File: config.mk
export PLATFORM = asap7
export DESIGN_NAME = seven_seg_scan_driver
export DESIGN_NICKNAME = d
export VERILOG_FILES = /design/src/rtl/seven_seg_pkg.sv /design/src/rtl/seven_seg_lz_mask.sv /design/src/rtl/seven_seg_scan_driver.sv
export SDC_FILE = /design/constraint.sdc
export NUM_CORES = 1
export LEC_CHECK = 0
export CAP_MARGIN = 20
export CORE_ASPECT_RATIO = 0.6
export CORE_MARGIN = 3
export CORE_UTILIZATION = 50
export CORNER = BC
export DETAILED_ROUTE_END_ITERATION = 8
export DONT_BUFFER_PORTS = 1
export GPL_ROUTABILITY_DRIVEN = 0
export PLACE_DENSITY_LB_ADDON = 0.05
export SKIP_LAST_GASP = 1
export SLEW_MARGIN = 20
export SYNTH_ARGS = -nofsm -noshare
export SYNTH_HDL_FRONTEND = slang
export SYNTH_SLANG_ARGS = --single-unit
File: constraint.sdc
# times in ps, capacitances in fF
create_clock -name clk -period 245 [get_ports clk]
set_input_delay 49 -clock clk [delete_from_list [all_inputs] [get_ports clk]]
set_output_delay 49 -clock clk [all_outputs]
set_load 3 [all_outputs]
File: src/rtl/seven_seg_pkg.sv
// Shared constants and BCD-to-segment decode for the seven-segment scan driver.
// All segment codes are active-low {a,b,c,d,e,f,g}.
package seven_seg_pkg;

  localparam logic [6:0] SEG_OFF  = 7'b1111111;
  localparam logic [6:0] SEG_DASH = 7'b1111110;

  // Codes 10..15 are not valid BCD and show a dash.
  localparam logic [6:0] SEG_TABLE [16] = '{
    7'b0000001, 7'b1001111, 7'b0010010, 7'b0000110,
    7'b1001100, 7'b0100100, 7'b0100000, 7'b0001111,
    7'b0000000, 7'b0000100, SEG_DASH,   SEG_DASH,
    SEG_DASH,   SEG_DASH,   SEG_DASH,   SEG_DASH
  };

  function automatic logic [6:0] bcd_to_seg7(input logic [3:0] bcd);
    return SEG_TABLE[bcd];
  endfunction

endpackage

File: src/rtl/seven_seg_lz_mask.sv
// Leading-zero blank mask: bit i is set when digits i..NUM_DIGITS-1 are all zero.
// Digit 0 is never blanked; codes 10..15 count as non-zero.
module seven_seg_lz_mask #(
  parameter int NUM_DIGITS = 4,
  parameter int LZ_BLANK   = 1
) (
  input  logic [4*NUM_DIGITS-1:0] bcd,
  output logic [NUM_DIGITS-1:0]   blank_mask
);

  logic upper_zero;

  always_comb begin
    blank_mask = '0;
    upper_zero = 1'b1;
    for (int i = NUM_DIGITS - 1; i > 0; i--) begin
      upper_zero    = upper_zero & (bcd[4*i +: 4] == 4'd0);
      blank_mask[i] = upper_zero & (LZ_BLANK != 0);
    end
  end

endmodule

File: src/rtl/seven_seg_scan_driver.sv
// Time-multiplexed common-anode seven-segment driver: shadow capture, one digit
// per refresh slot, anode guard at slot start, global blank, leading-zero blanking.
module seven_seg_scan_driver
  import seven_seg_pkg::*;
#(
  parameter int NUM_DIGITS       = 4,
  parameter int REFRESH_DIV      = 50000,
  parameter int GUARD_CYCLES     = 16,
  parameter int LZ_BLANK         = 1,
  parameter int ANODE_ACTIVE_LOW = 1,
  localparam int IDX_W = ($clog2(NUM_DIGITS) > 1) ? $clog2(NUM_DIGITS) : 1
) (
  input  logic                    clk,
  input  logic                    rst_n,
  input  logic [4*NUM_DIGITS-1:0] bcd_in,
  input  logic [NUM_DIGITS-1:0]   dp_in,
  input  logic                    load,
  input  logic                    blank_en,
  output logic [6:0]              seg,
  output logic                    dp,
  output logic [NUM_DIGITS-1:0]   anode,
  output logic [IDX_W-1:0]        digit_idx
);

  localparam int PS_W = $clog2(REFRESH_DIV);
  localparam logic [NUM_DIGITS-1:0] ANODE_OFF = (ANODE_ACTIVE_LOW != 0) ? '1 : '0;

  logic [4*NUM_DIGITS-1:0] shadow_q, shadow_d;
  logic [NUM_DIGITS-1:0]   dp_shadow_q, dp_shadow_d;
  logic [PS_W-1:0]         prescaler_q, prescaler_d;
  logic [IDX_W-1:0]        ptr_q, ptr_d;
  logic [IDX_W-1:0]        digit_idx_q, digit_idx_d;
  logic                    started_q, started_d;
  logic [6:0]              seg_q, seg_d;
  logic                    dp_q, dp_d;
  logic [NUM_DIGITS-1:0]   anode_q, anode_d;

  logic                    tick;
  logic                    anode_on;
  logic [NUM_DIGITS-1:0]   onehot;
  logic [NUM_DIGITS-1:0]   blank_mask;

  seven_seg_lz_mask #(
    .NUM_DIGITS (NUM_DIGITS),
    .LZ_BLANK   (LZ_BLANK)
  ) u_lz_mask (
    .bcd        (shadow_q),
    .blank_mask (blank_mask)
  );

  always_comb begin
    shadow_d    = shadow_q;
    dp_shadow_d = dp_shadow_q;
    ptr_d       = ptr_q;
    digit_idx_d = digit_idx_q;
    started_d   = started_q;
    seg_d       = seg_q;
    dp_d        = dp_q;

    tick        = (prescaler_q == PS_W'(REFRESH_DIV - 1));
    prescaler_d = tick ? '0 : prescaler_q + PS_W'(1);

    if (load) begin
      shadow_d    = bcd_in;
      dp_shadow_d = dp_in;
    end

    // Segment data comes from the pre-edge shadow, so a load on the tick edge
    // only shows up from the following tick.
    if (tick) begin
      digit_idx_d = ptr_q;
      ptr_d       = (ptr_q == IDX_W'(NUM_DIGITS - 1)) ? '0 : ptr_q + IDX_W'(1);
      started_d   = 1'b1;
      seg_d       = blank_mask[ptr_q] ? SEG_OFF : bcd_to_seg7(shadow_q[4*ptr_q +: 4]);
      dp_d        = ~dp_shadow_q[ptr_q];
    end

    // Prescaler value after the edge equals cycles elapsed since the last tick.
    anode_on = started_d & ~blank_en & (prescaler_d >= PS_W'(GUARD_CYCLES));
    onehot   = NUM_DIGITS'(1) << digit_idx_d;
    if (anode_on) begin
      anode_d = (ANODE_ACTIVE_LOW != 0) ? ~onehot : onehot;
    end else begin
      anode_d = ANODE_OFF;
    end
  end

  always_ff @(posedge clk or negedge rst_n) begin
    if (!rst_n) begin
      shadow_q    <= '0;
      dp_shadow_q <= '0;
      prescaler_q <= '0;
      ptr_q       <= '0;
      digit_idx_q <= '0;
      started_q   <= 1'b0;
      seg_q       <= SEG_OFF;
      dp_q        <= 1'b1;
      anode_q     <= ANODE_OFF;
    end else begin
      shadow_q    <= shadow_d;
      dp_shadow_q <= dp_shadow_d;
      prescaler_q <= prescaler_d;
      ptr_q       <= ptr_d;
      digit_idx_q <= digit_idx_d;
      started_q   <= started_d;
      seg_q       <= seg_d;
      dp_q        <= dp_d;
      anode_q     <= anode_d;
    end
  end

  assign seg       = seg_q;
  assign dp        = dp_q;
  assign anode     = anode_q;
  assign digit_idx = digit_idx_q;

endmodule
# ---- Yosys cells after proc, flatten, opt, wreduce, memory -nomap -nowiden
# Memory sizes are Yosys's and may differ from the RTL's.
# Cells that the tools add are included.
dict set report classes {
  n_addsub 2
  magnitude_cmp 3
  n_eq_ne 2
  shifts 2
  mux 12
  n_bitwise 8
  reduce_logical 3
}
# cell n
set ops {}
lappend ops {{7-bit two-way mux} 3}
lappend ops {{16-bit by 1-bit adder with 16-bit output, second input constant} 1}
lappend ops {{16-bit equality test, second input constant} 1}
lappend ops {{16-bit by 5-bit >= comparator with 1-bit output, second input constant} 1}
lappend ops {{16-bit two-way mux} 1}
lappend ops {{16-bit by 5-bit indexed part select with 4-bit output} 1}
lappend ops {{4-bit zero test} 3}
lappend ops {{5-bit >= comparator, second input constant} 1}
lappend ops {{4-bit inverter with 5-bit output} 1}
lappend ops {{1-bit AND} 4}
lappend ops {{1-bit binary-select mux with 2-bit select} 2}
lappend ops {{2-bit two-way mux} 2}
lappend ops {{4-bit two-way mux} 1}
lappend ops {{4-bit inverter} 1}
lappend ops {{1-bit by 2-bit left shift with 4-bit output, first input constant} 1}
lappend ops {{2-bit by 3-bit < comparator with 1-bit output, second input constant} 1}
lappend ops {{1-bit two-way mux} 3}
lappend ops {{2-bit by 1-bit adder with 2-bit output, second input constant} 1}
lappend ops {{2-bit equality test, second input constant} 1}
lappend ops {{1-bit inverter} 2}
dict set report word_totals {
  regBits 53
  rom_bits 112
  in_bits 24
  n_memories 1
}
# name words width read_ports rd_ports_with_merged_regs wr line_no
set memory_table {}
lappend memory_table {{(name not given)} 16 7 1 0 0 seven_seg_pkg.sv:17} ;# return SEG_TABLE[bcd];

# ---- Longest topological paths before layout
# Gate-level depths: netlist (run 1).
dict set report depth {
  ltp_word 6
  depth_mapped 9
  ltp_nobuf 7
}

# ---- By module
# Synthesis (run 1) repeated with hierarchy kept, for this count alone.
dict set report unflattened {
  cells_unflattened 306
  area_unflattened_um2 42.690
}
# mod n_inst cells_per_inst area_per_inst_um2 seq_area_each_um2
set modules_own_cells {}
lappend modules_own_cells {seven_seg_scan_driver 1 297 41.903 20.091}
lappend modules_own_cells {seven_seg_lz_mask 1 9 0.787 0.000}

# ---- Worst setup path after synthesis (run 1)
# Ideal clock, no wire load.
dict set report synth_path {
  kind {reg-to-reg}
  from {register prescaler_q[0]}
  to {register anode_q[0] (netlist: anode[0])}
  setup_time_ps 6.1
  t_arrival_ps 246.1
  required_time_ps 238.9
  path_slack_ps -7.1
  path_stages_with_launch 9
  cell_sequence {DFFASRHQNx1 -> OR4x1 -> BUFx3 -> OR4x2 -> AND3x1 -> OR3x1 -> OA211x2 -> AND3x2 -> OR4x2}
}
dict set report synth_between {
  elab_chain_cells 5
}
# element line_no
set synth_rtl {}
lappend synth_rtl {{start, declared} seven_seg_scan_driver.sv:30} ;# logic [PS_W-1:0] prescaler_q, prescaler_d;
lappend synth_rtl {{start signal, assigned} seven_seg_scan_driver.sv:102} ;# prescaler_q <= prescaler_d;
lappend synth_rtl {{16-bit by 1-bit adder with 16-bit output or 16-bit equality test (tied branches)} {seven_seg_scan_driver.sv:61, seven_seg_scan_driver.sv:60}}
lappend synth_rtl {{16-bit two-way mux (tied with other cells)} seven_seg_scan_driver.sv:61} ;# prescaler_d = tick ? '0 : prescaler_q + PS_W'(1);
lappend synth_rtl {{16-bit by 5-bit >= comparator with 1-bit output (tied with other cells)} seven_seg_scan_driver.sv:79} ;# anode_on = started_d & ~blank_en & (prescaler_d >= PS_W'(GUARD_CYCLES));
lappend synth_rtl {{1-bit AND or 4-bit inverter (tied branches)} {seven_seg_scan_driver.sv:79, seven_seg_scan_driver.sv:82}}
lappend synth_rtl {{4-bit two-way mux *} seven_seg_scan_driver.sv:81} ;# if (anode_on) begin
lappend synth_rtl {{named net anode_d[0]} seven_seg_scan_driver.sv:36} ;# logic [NUM_DIGITS-1:0] anode_q, anode_d;
lappend synth_rtl {{end signal, assigned} seven_seg_scan_driver.sv:108} ;# anode_q <= anode_d;
lappend synth_rtl {{end, declared} seven_seg_scan_driver.sv:36}
# The timed path passes the listed nets; every way through them passes the cells marked *.
# A chain may end at the register's enable or synchronous reset.

# ---- Worst setup path in the final report (run 1)
dict set report layout_path {
  from {register prescaler_q[8]}
  to {register anode_q[3] (netlist: anode[3])}
}
# The elaborated chain is that of the path after synthesis.

==> metrics, run 1 <==
drt drc 0; Final Hold Viols 0; IR drop worst, VDD 0.00360 V; port bufs 0; largest family of logic cells by synthesized area simple AND/OR/NAND/NOR gates; final non-filler cell total 408; synth unique cells 31; H-tree depth 2; Slew @ Worst Pin between 150 and 200 ps; final WL 823 um; I/O Pins 38; reg2reg path depth 8; Die Ht 13.0 um; total global routing overflow 0; aggregate negative setup slack -0.101 ps; Placed Instances 391; Final WS setup -0.101 ps; period utilization 100%; post-synthesis simple-gate area fraction between 20% and 30%; Max-Cap Viols 0; area grow syn2layout 16.5%; Max Buffers Root-to-Sink 2; DRT Pass-1 Iters 4; CP Class register to register; FF-to-FF End anode[3]; Clock Latency Late Sink 44 ps; Final setup viols 1; top_reg_cell synth DFFASRHQNx1; die area 229 sq um; Vias/cell 6.68; Power Dens Cells just under 10,000 nW/um^2; Arrival @ worst endpoint approximately 290 ps; CTS sink count 53; R2R Setup Slk -0.1 ps; CP endpoint kind register; diode count 0; die width 17.7 um; most frequent cells in the layout DFFASRHQNx1 (53), TIEHIx1 (53), AO21x1 (34), NOR2x1 (31), INVx1 (30); failing checks setup timing; via count 2,727; end of the critical path anode[3]; GR Util All Layers roughly 4.4%; wire per inst 2.02 um; Clock Skews 2.96 ps; total power around 0.47 mW; CTS Buf Count 5; first-pass GRT wire length 1.28 mm; dpl cell area 45.9 sq um; clock root cell BUFx4; Syn Inst Count about 280; fin area 47.5 sq um; worst setup path start prescaler_q[8]; Slew Viols, Final 0; CP Max Fanout 4; fmax 4080 MHz; largest net degree at the start of global routing 54; complex-gate fraction of the synthesized area 15.6%; Avg Cell Area, Syn ~0.15 sq um; Final nets 381; vias in the first global route 2,414; Adder-Cell Fraction of Synth Area 0.322%; fill count approximately 450; Rows 25; Seq/Total Area, Yosys 49.3%; pre-CTS WS 2.39 ps; CTS tree done; RSZ-0062 raised after global routing true; WHS Path Cells 1; startpoint type of the worst setup path register; worst hold path class input pin to register; hpwl dp 639 um; Worst EP required 287 ps; Synthesis Warnings 1; XOR/XNOR share of the synthesized area 6.34%; worst flop-to-flop path startpoint prescaler_q[8]; Iter 0 DRT Violations 96; clock slew at the register clock pins of the worst setup and hold paths 22 ps; Tmin final 245 ps; Pleak 26.1 nW; Placeable Area 78.4 sq um; Final ANT Viol Nets 0; run status finished with violations; slew margin rel. 38.4%; Synth async-reset ratio between 90% and 100%; flops & latches, synth 53; Post-Syn Area 40.7 sq um; Initial Utilization between 50% and 60%; share of cells above drive strength 1 between 30% and 40%
==> flip-flops by register name, indices dropped and copies added, names as in the netlist <==
register / flops
started_q: 1
ptr_q: 2
seg: 7
dp_shadow_q: 4
anode: 4
shadow_q: 16
digit_idx: 2
dp: 1
prescaler_q: 16
==> area by class of cell <==
cell class	count	area (sq um)	area share [%]
well taps	50	1.46	3.07
multi-input cells	177	18.3	38.5
clock inverters	1	0.0875	0.184
repair buffers	37	3.25	6.85
inverters	30	1.31	2.76
flip-flops and latches	53	20.1	42.3
tie cells	53	2.32	4.88
clock buffers	7	0.656	1.38
==> how the worst min path moves through the flow <==
| stage | startpoint | to | slack (ps) |
|---|---|---|---|
| 5_1_grt | bcd_in[7] | shadow_q[7] | 0.2 |
| 3_3_place_gp | started_q | started_q | 37 |
| 3_5_place_dp | rst_n | dp_shadow_q[1] | 37 |
| 2_1_floorplan | rst_n | anode[0] | 23 |
| 4_1_cts | bcd_in[12] | shadow_q[12] | 2 |
| 6_report | bcd_in[7] | shadow_q[7] | 3 |
==> per-layer routing <==
| metal | global-route usage (%) | vias to the layer above | wire, um |
|---|---|---|---|
| M1 | - | 1018 | - |
| M2 | 11.0 | 1526 | 351 |
| M3 | 6.64 | 161 | 309 |
| M4 | 3.23 | 22 | 133 |
| M5 | 0.967 | 0 | 29 |
| M6 | 0 | 0 | 0 |
| M7 | 0 | - | 0 |
==> through the flow <==
| step | hold WS [ps] | utilization (%) |
|---|---|---|
| after global routing | 0.217 | 60.6 |
| after global placement | 37.4 | 58.5 |
| after floorplan | 23.2 | - |
| after detailed placement | 37.0 | 58.5 |
| final | 2.57 | 60.6 |
| after CTS | 1.82 | 59.6 |
==> timing repair <==
action | 4_1_cts | 5_1_grt
setup endpoints to repair | 0 | 4
hold buffers | 1 | 6
endpoints found under the hold margin | 53 | 6
setup buffers | 0 | 2
gates resized for setup | 0 | 3
==> critical path, stage by stage, from the launching register on <==
cell	delay, ps
DFFASRHQNx1	48
OR5x1	38
OR4x2	35
BUFx6f	15
OR2x4	22
OA21x2	13
OA221x2	23
AND3x4	21
OR4x2	27
==> cell usage after synthesis, types with 2 or more instances <==
cell	n	area, sq um
OR5x1	2	0.233
OA211x2	11	1.28
BUFx2	12	0.875
OR2x2	8	0.700
NOR2x1	31	2.71
OAI21x1	5	0.583
OA21x2	7	0.714
INVx1	30	1.31
NOR3x1	2	0.321
AO21x1	34	2.97
AND2x2	10	0.875
XNOR2x2	7	1.12
XOR2x2	8	1.28
DFFASRHQNx1	53	20.1
AOI21x1	5	0.583
OR4x2	6	0.700
AND4x1	2	0.204
OR3x1	8	0.700
NAND2x1	13	1.14
OR4x1	5	0.510
AND3x1	6	0.525
==> power by group <==
part / leakage [nW] / switching (mW) / internal, mW / total, mW
registers: 5.83 / 0.0118 / 0.231 / 0.243
logic: 19.7 / 0.0317 / 0.0273 / 0.0590
clock network: 0.533 / 0.103 / 0.0624 / 0.165
==> cells by family (layout without fill, tap and decap cells) <==
logic type | count (synthesis) | in the layout
AND/OR/NAND/NOR | 97 | 97
other | 1 | 53
buffers and inverters | 44 | 75
AO/OA/AOI/OAI | 63 | 63
adder cells (fa/ha/maj) | 1 | 1
XOR/XNOR | 16 | 16
flip-flops | 53 | 53
Power figures use the tool's default switching activity.
==> run 2, diff against run 1 <==
--- a/config.mk
+++ b/config.mk
@@ -6,7 +6,7 @@
 export NUM_CORES = 1
 export LEC_CHECK = 0
 export CAP_MARGIN = 20
-export CORE_ASPECT_RATIO = 0.6
+export CORE_ASPECT_RATIO = 0.5
 export CORE_MARGIN = 3
 export CORE_UTILIZATION = 50
 export CORNER = BC
==> metrics, run 2 (synthesized netlist as in run 1, its figures left out) <==
run status finished clean; Worst EP required 288 ps (about the same); diode count 0 (unchanged); H-tree depth 2 (unchanged); Tmin final 241 ps (-4.32 ps); Iter 0 DRT Violations 62 (-35%); Critical Path Max Stage Delay 45 ps (-3 ps); cell mode on critical path OR4x2; Placed Instances 377 (-3.6%); Clock Skews 4.23 ps (+1.27 ps); area of the multi-input gates 18.2 sq um (-0.64%); final WL 757 um (-8.0%); clock root cell BUFx4; Final Hold Viols 0 (unchanged); worst hold margin 1.09 ps (-1.48 ps); I/O Pins 38 (unchanged); Final ANT Viol Nets 0 (unchanged); slew margin rel. 40.2% (+1.8 points); hpwl dp 582 um (-8.9%); share of cells above drive strength 1 29.3% (-0.87 points); Max Buffers Root-to-Sink 2 (unchanged); total power 0.474 mW (+1.3%); drt drc 0 (unchanged); Vias/cell 6.53 (-2.3%); RSZ-0062 raised after global routing true; Buf/Inv on CP 0 (-1); Initial Utilization 54.0% (+2.1 points); register cell area after layout 20.1 sq um (unchanged); die width 18.8 um (+6.3%); largest net degree at the start of global routing 54 (unchanged); Clock Latency Late Sink 46 ps (+2 ps); IR drop worst, VDD 0.00416 V (+15%); CTS tree done; clock slew at the register clock pins of the worst setup and hold paths 24 ps (+2 ps); worst hold path class input pin to register; Max-Cap Viols 0 (unchanged); vias in the first global route 2,353 (-2.5%); Rows 22 (-12%); total global routing overflow 0 (unchanged); CTS sink count 53 (unchanged); first-pass GRT wire length 1.18 mm (-7.8%); startpoint type of the worst setup path register; CP Max Fanout 4 (unchanged); period utilization 98.3% (-1.8 points); CP top delay family simple AND/OR/NAND/NOR gates; Final setup viols 0 (-1); CP Class register to register; Placeable Area 75.4 sq um (-3.8%); Slew Viols, Final 0 (unchanged); Arrival @ worst endpoint 284 ps (-3 ps); Slew @ Worst Pin 191 ps (-5.73 ps); via count 2,605 (-4.5%); most frequent cells in the layout DFFASRHQNx1 (53), TIEHIx1 (53), AO21x1 (34), NOR2x1 (31), INVx1 (30); fill count 414 (-8.4%); Critical-path top delay cell DFFASRHQNx1; wire per inst 1.90 um (-5.9%); area grow syn2layout 14.9%; fmax 4150 MHz (+1.8%); crit-path cells OR5x1 > OR4x2 > OR4x1 > XNOR2x1 > OA211x2 > AND3x2 > OR4x2; CP endpoint kind register; Power Dens Cells 10,100 nW/um^2 (+2.8%); Pleak 24.7 nW (-5.4%); Final nets 378 (-0.79%); GR Util All Layers 3.96% (-0.45 points); port bufs 0 (unchanged); die area 232 sq um (+1.3%); Die Ht 12.4 um (-4.7%); final non-filler cell total 399 (-2.2%); DRT Pass-1 Iters 4 (unchanged); post-CTS sizing 0 (unchanged); CTS Buf Count 5 (unchanged)
-- run 2: timing repair --
action / in CTS / in global routing
hold buffers: 1 / 12
setup buffers: 0 / 1
endpoints found under the hold margin: 53 / 12
setup endpoints to repair: 0 / 4
-- run 2: metal layers --
layer | up-vias | track usage (%) | routed length (um)
M7 | - | 0 | 0
M6 | 0 | 0 | 0
M5 | 0 | 1.37 | 44
M4 | 30 | 2.90 | 92
M3 | 129 | 7.06 | 343
M2 | 1434 | 8.20 | 276
M1 | 1012 | - | -
-- run 2: through the flow --
step / cell area, sq um / worst slack [ps] / utilization, % / setup TNS, ps
2_1_floorplan: 43.0 / -5.50 / - / -22.0
3_3_place_gp: 45.0 / 8.40 / 59.7 / 0
3_5_place_dp: 45.0 / 4.83 / 59.7 / 0
4_1_cts: 45.8 / 1.59 / 60.8 / 0
5_1_grt: 46.8 / -1.02 / 62.1 / -1.07
6_report: 46.8 / 4.22 / 62.1 / 0
-- run 2: where the power goes --
| group | switching (mW) | total (mW) | internal, mW | leakage, nW |
|---|---|---|---|---|
| Sequential | 0.0111 | 0.242 | 0.231 | 5.83 |
| Clock | 0.109 | 0.170 | 0.0606 | 0.554 |
| Combinational | 0.0324 | 0.0613 | 0.0289 | 18.3 |
-- run 2: worst paths after layout --
check	cells past startpoint	startpoint	endpoint	slack, ps
setup / recovery	7	prescaler_q[8]	anode[2]	4
hold / removal	1	bcd_in[8]	shadow_q[8]	1
setup reg to reg	7	prescaler_q[8]	anode[2]	4
hold reg to reg	1	started_q	started_q	37
max in group asynchronous	1	rst_n	seg[6]	137
min in group asynchronous	1	rst_n	prescaler_q[5]	35
-- run 2: final cells by class --
| type | instances | share of cell area (%) |
|---|---|---|
| multi-input combinational | 177 | 38.8 |
| inverter | 30 | 2.81 |
| clock buffer | 6 | 1.25 |
| clock inverter | 2 | 0.374 |
| timing repair buffer | 34 | 6.08 |
| sequential | 53 | 43.0 |
| tie | 53 | 4.96 |
| tap | 44 | 2.74 |
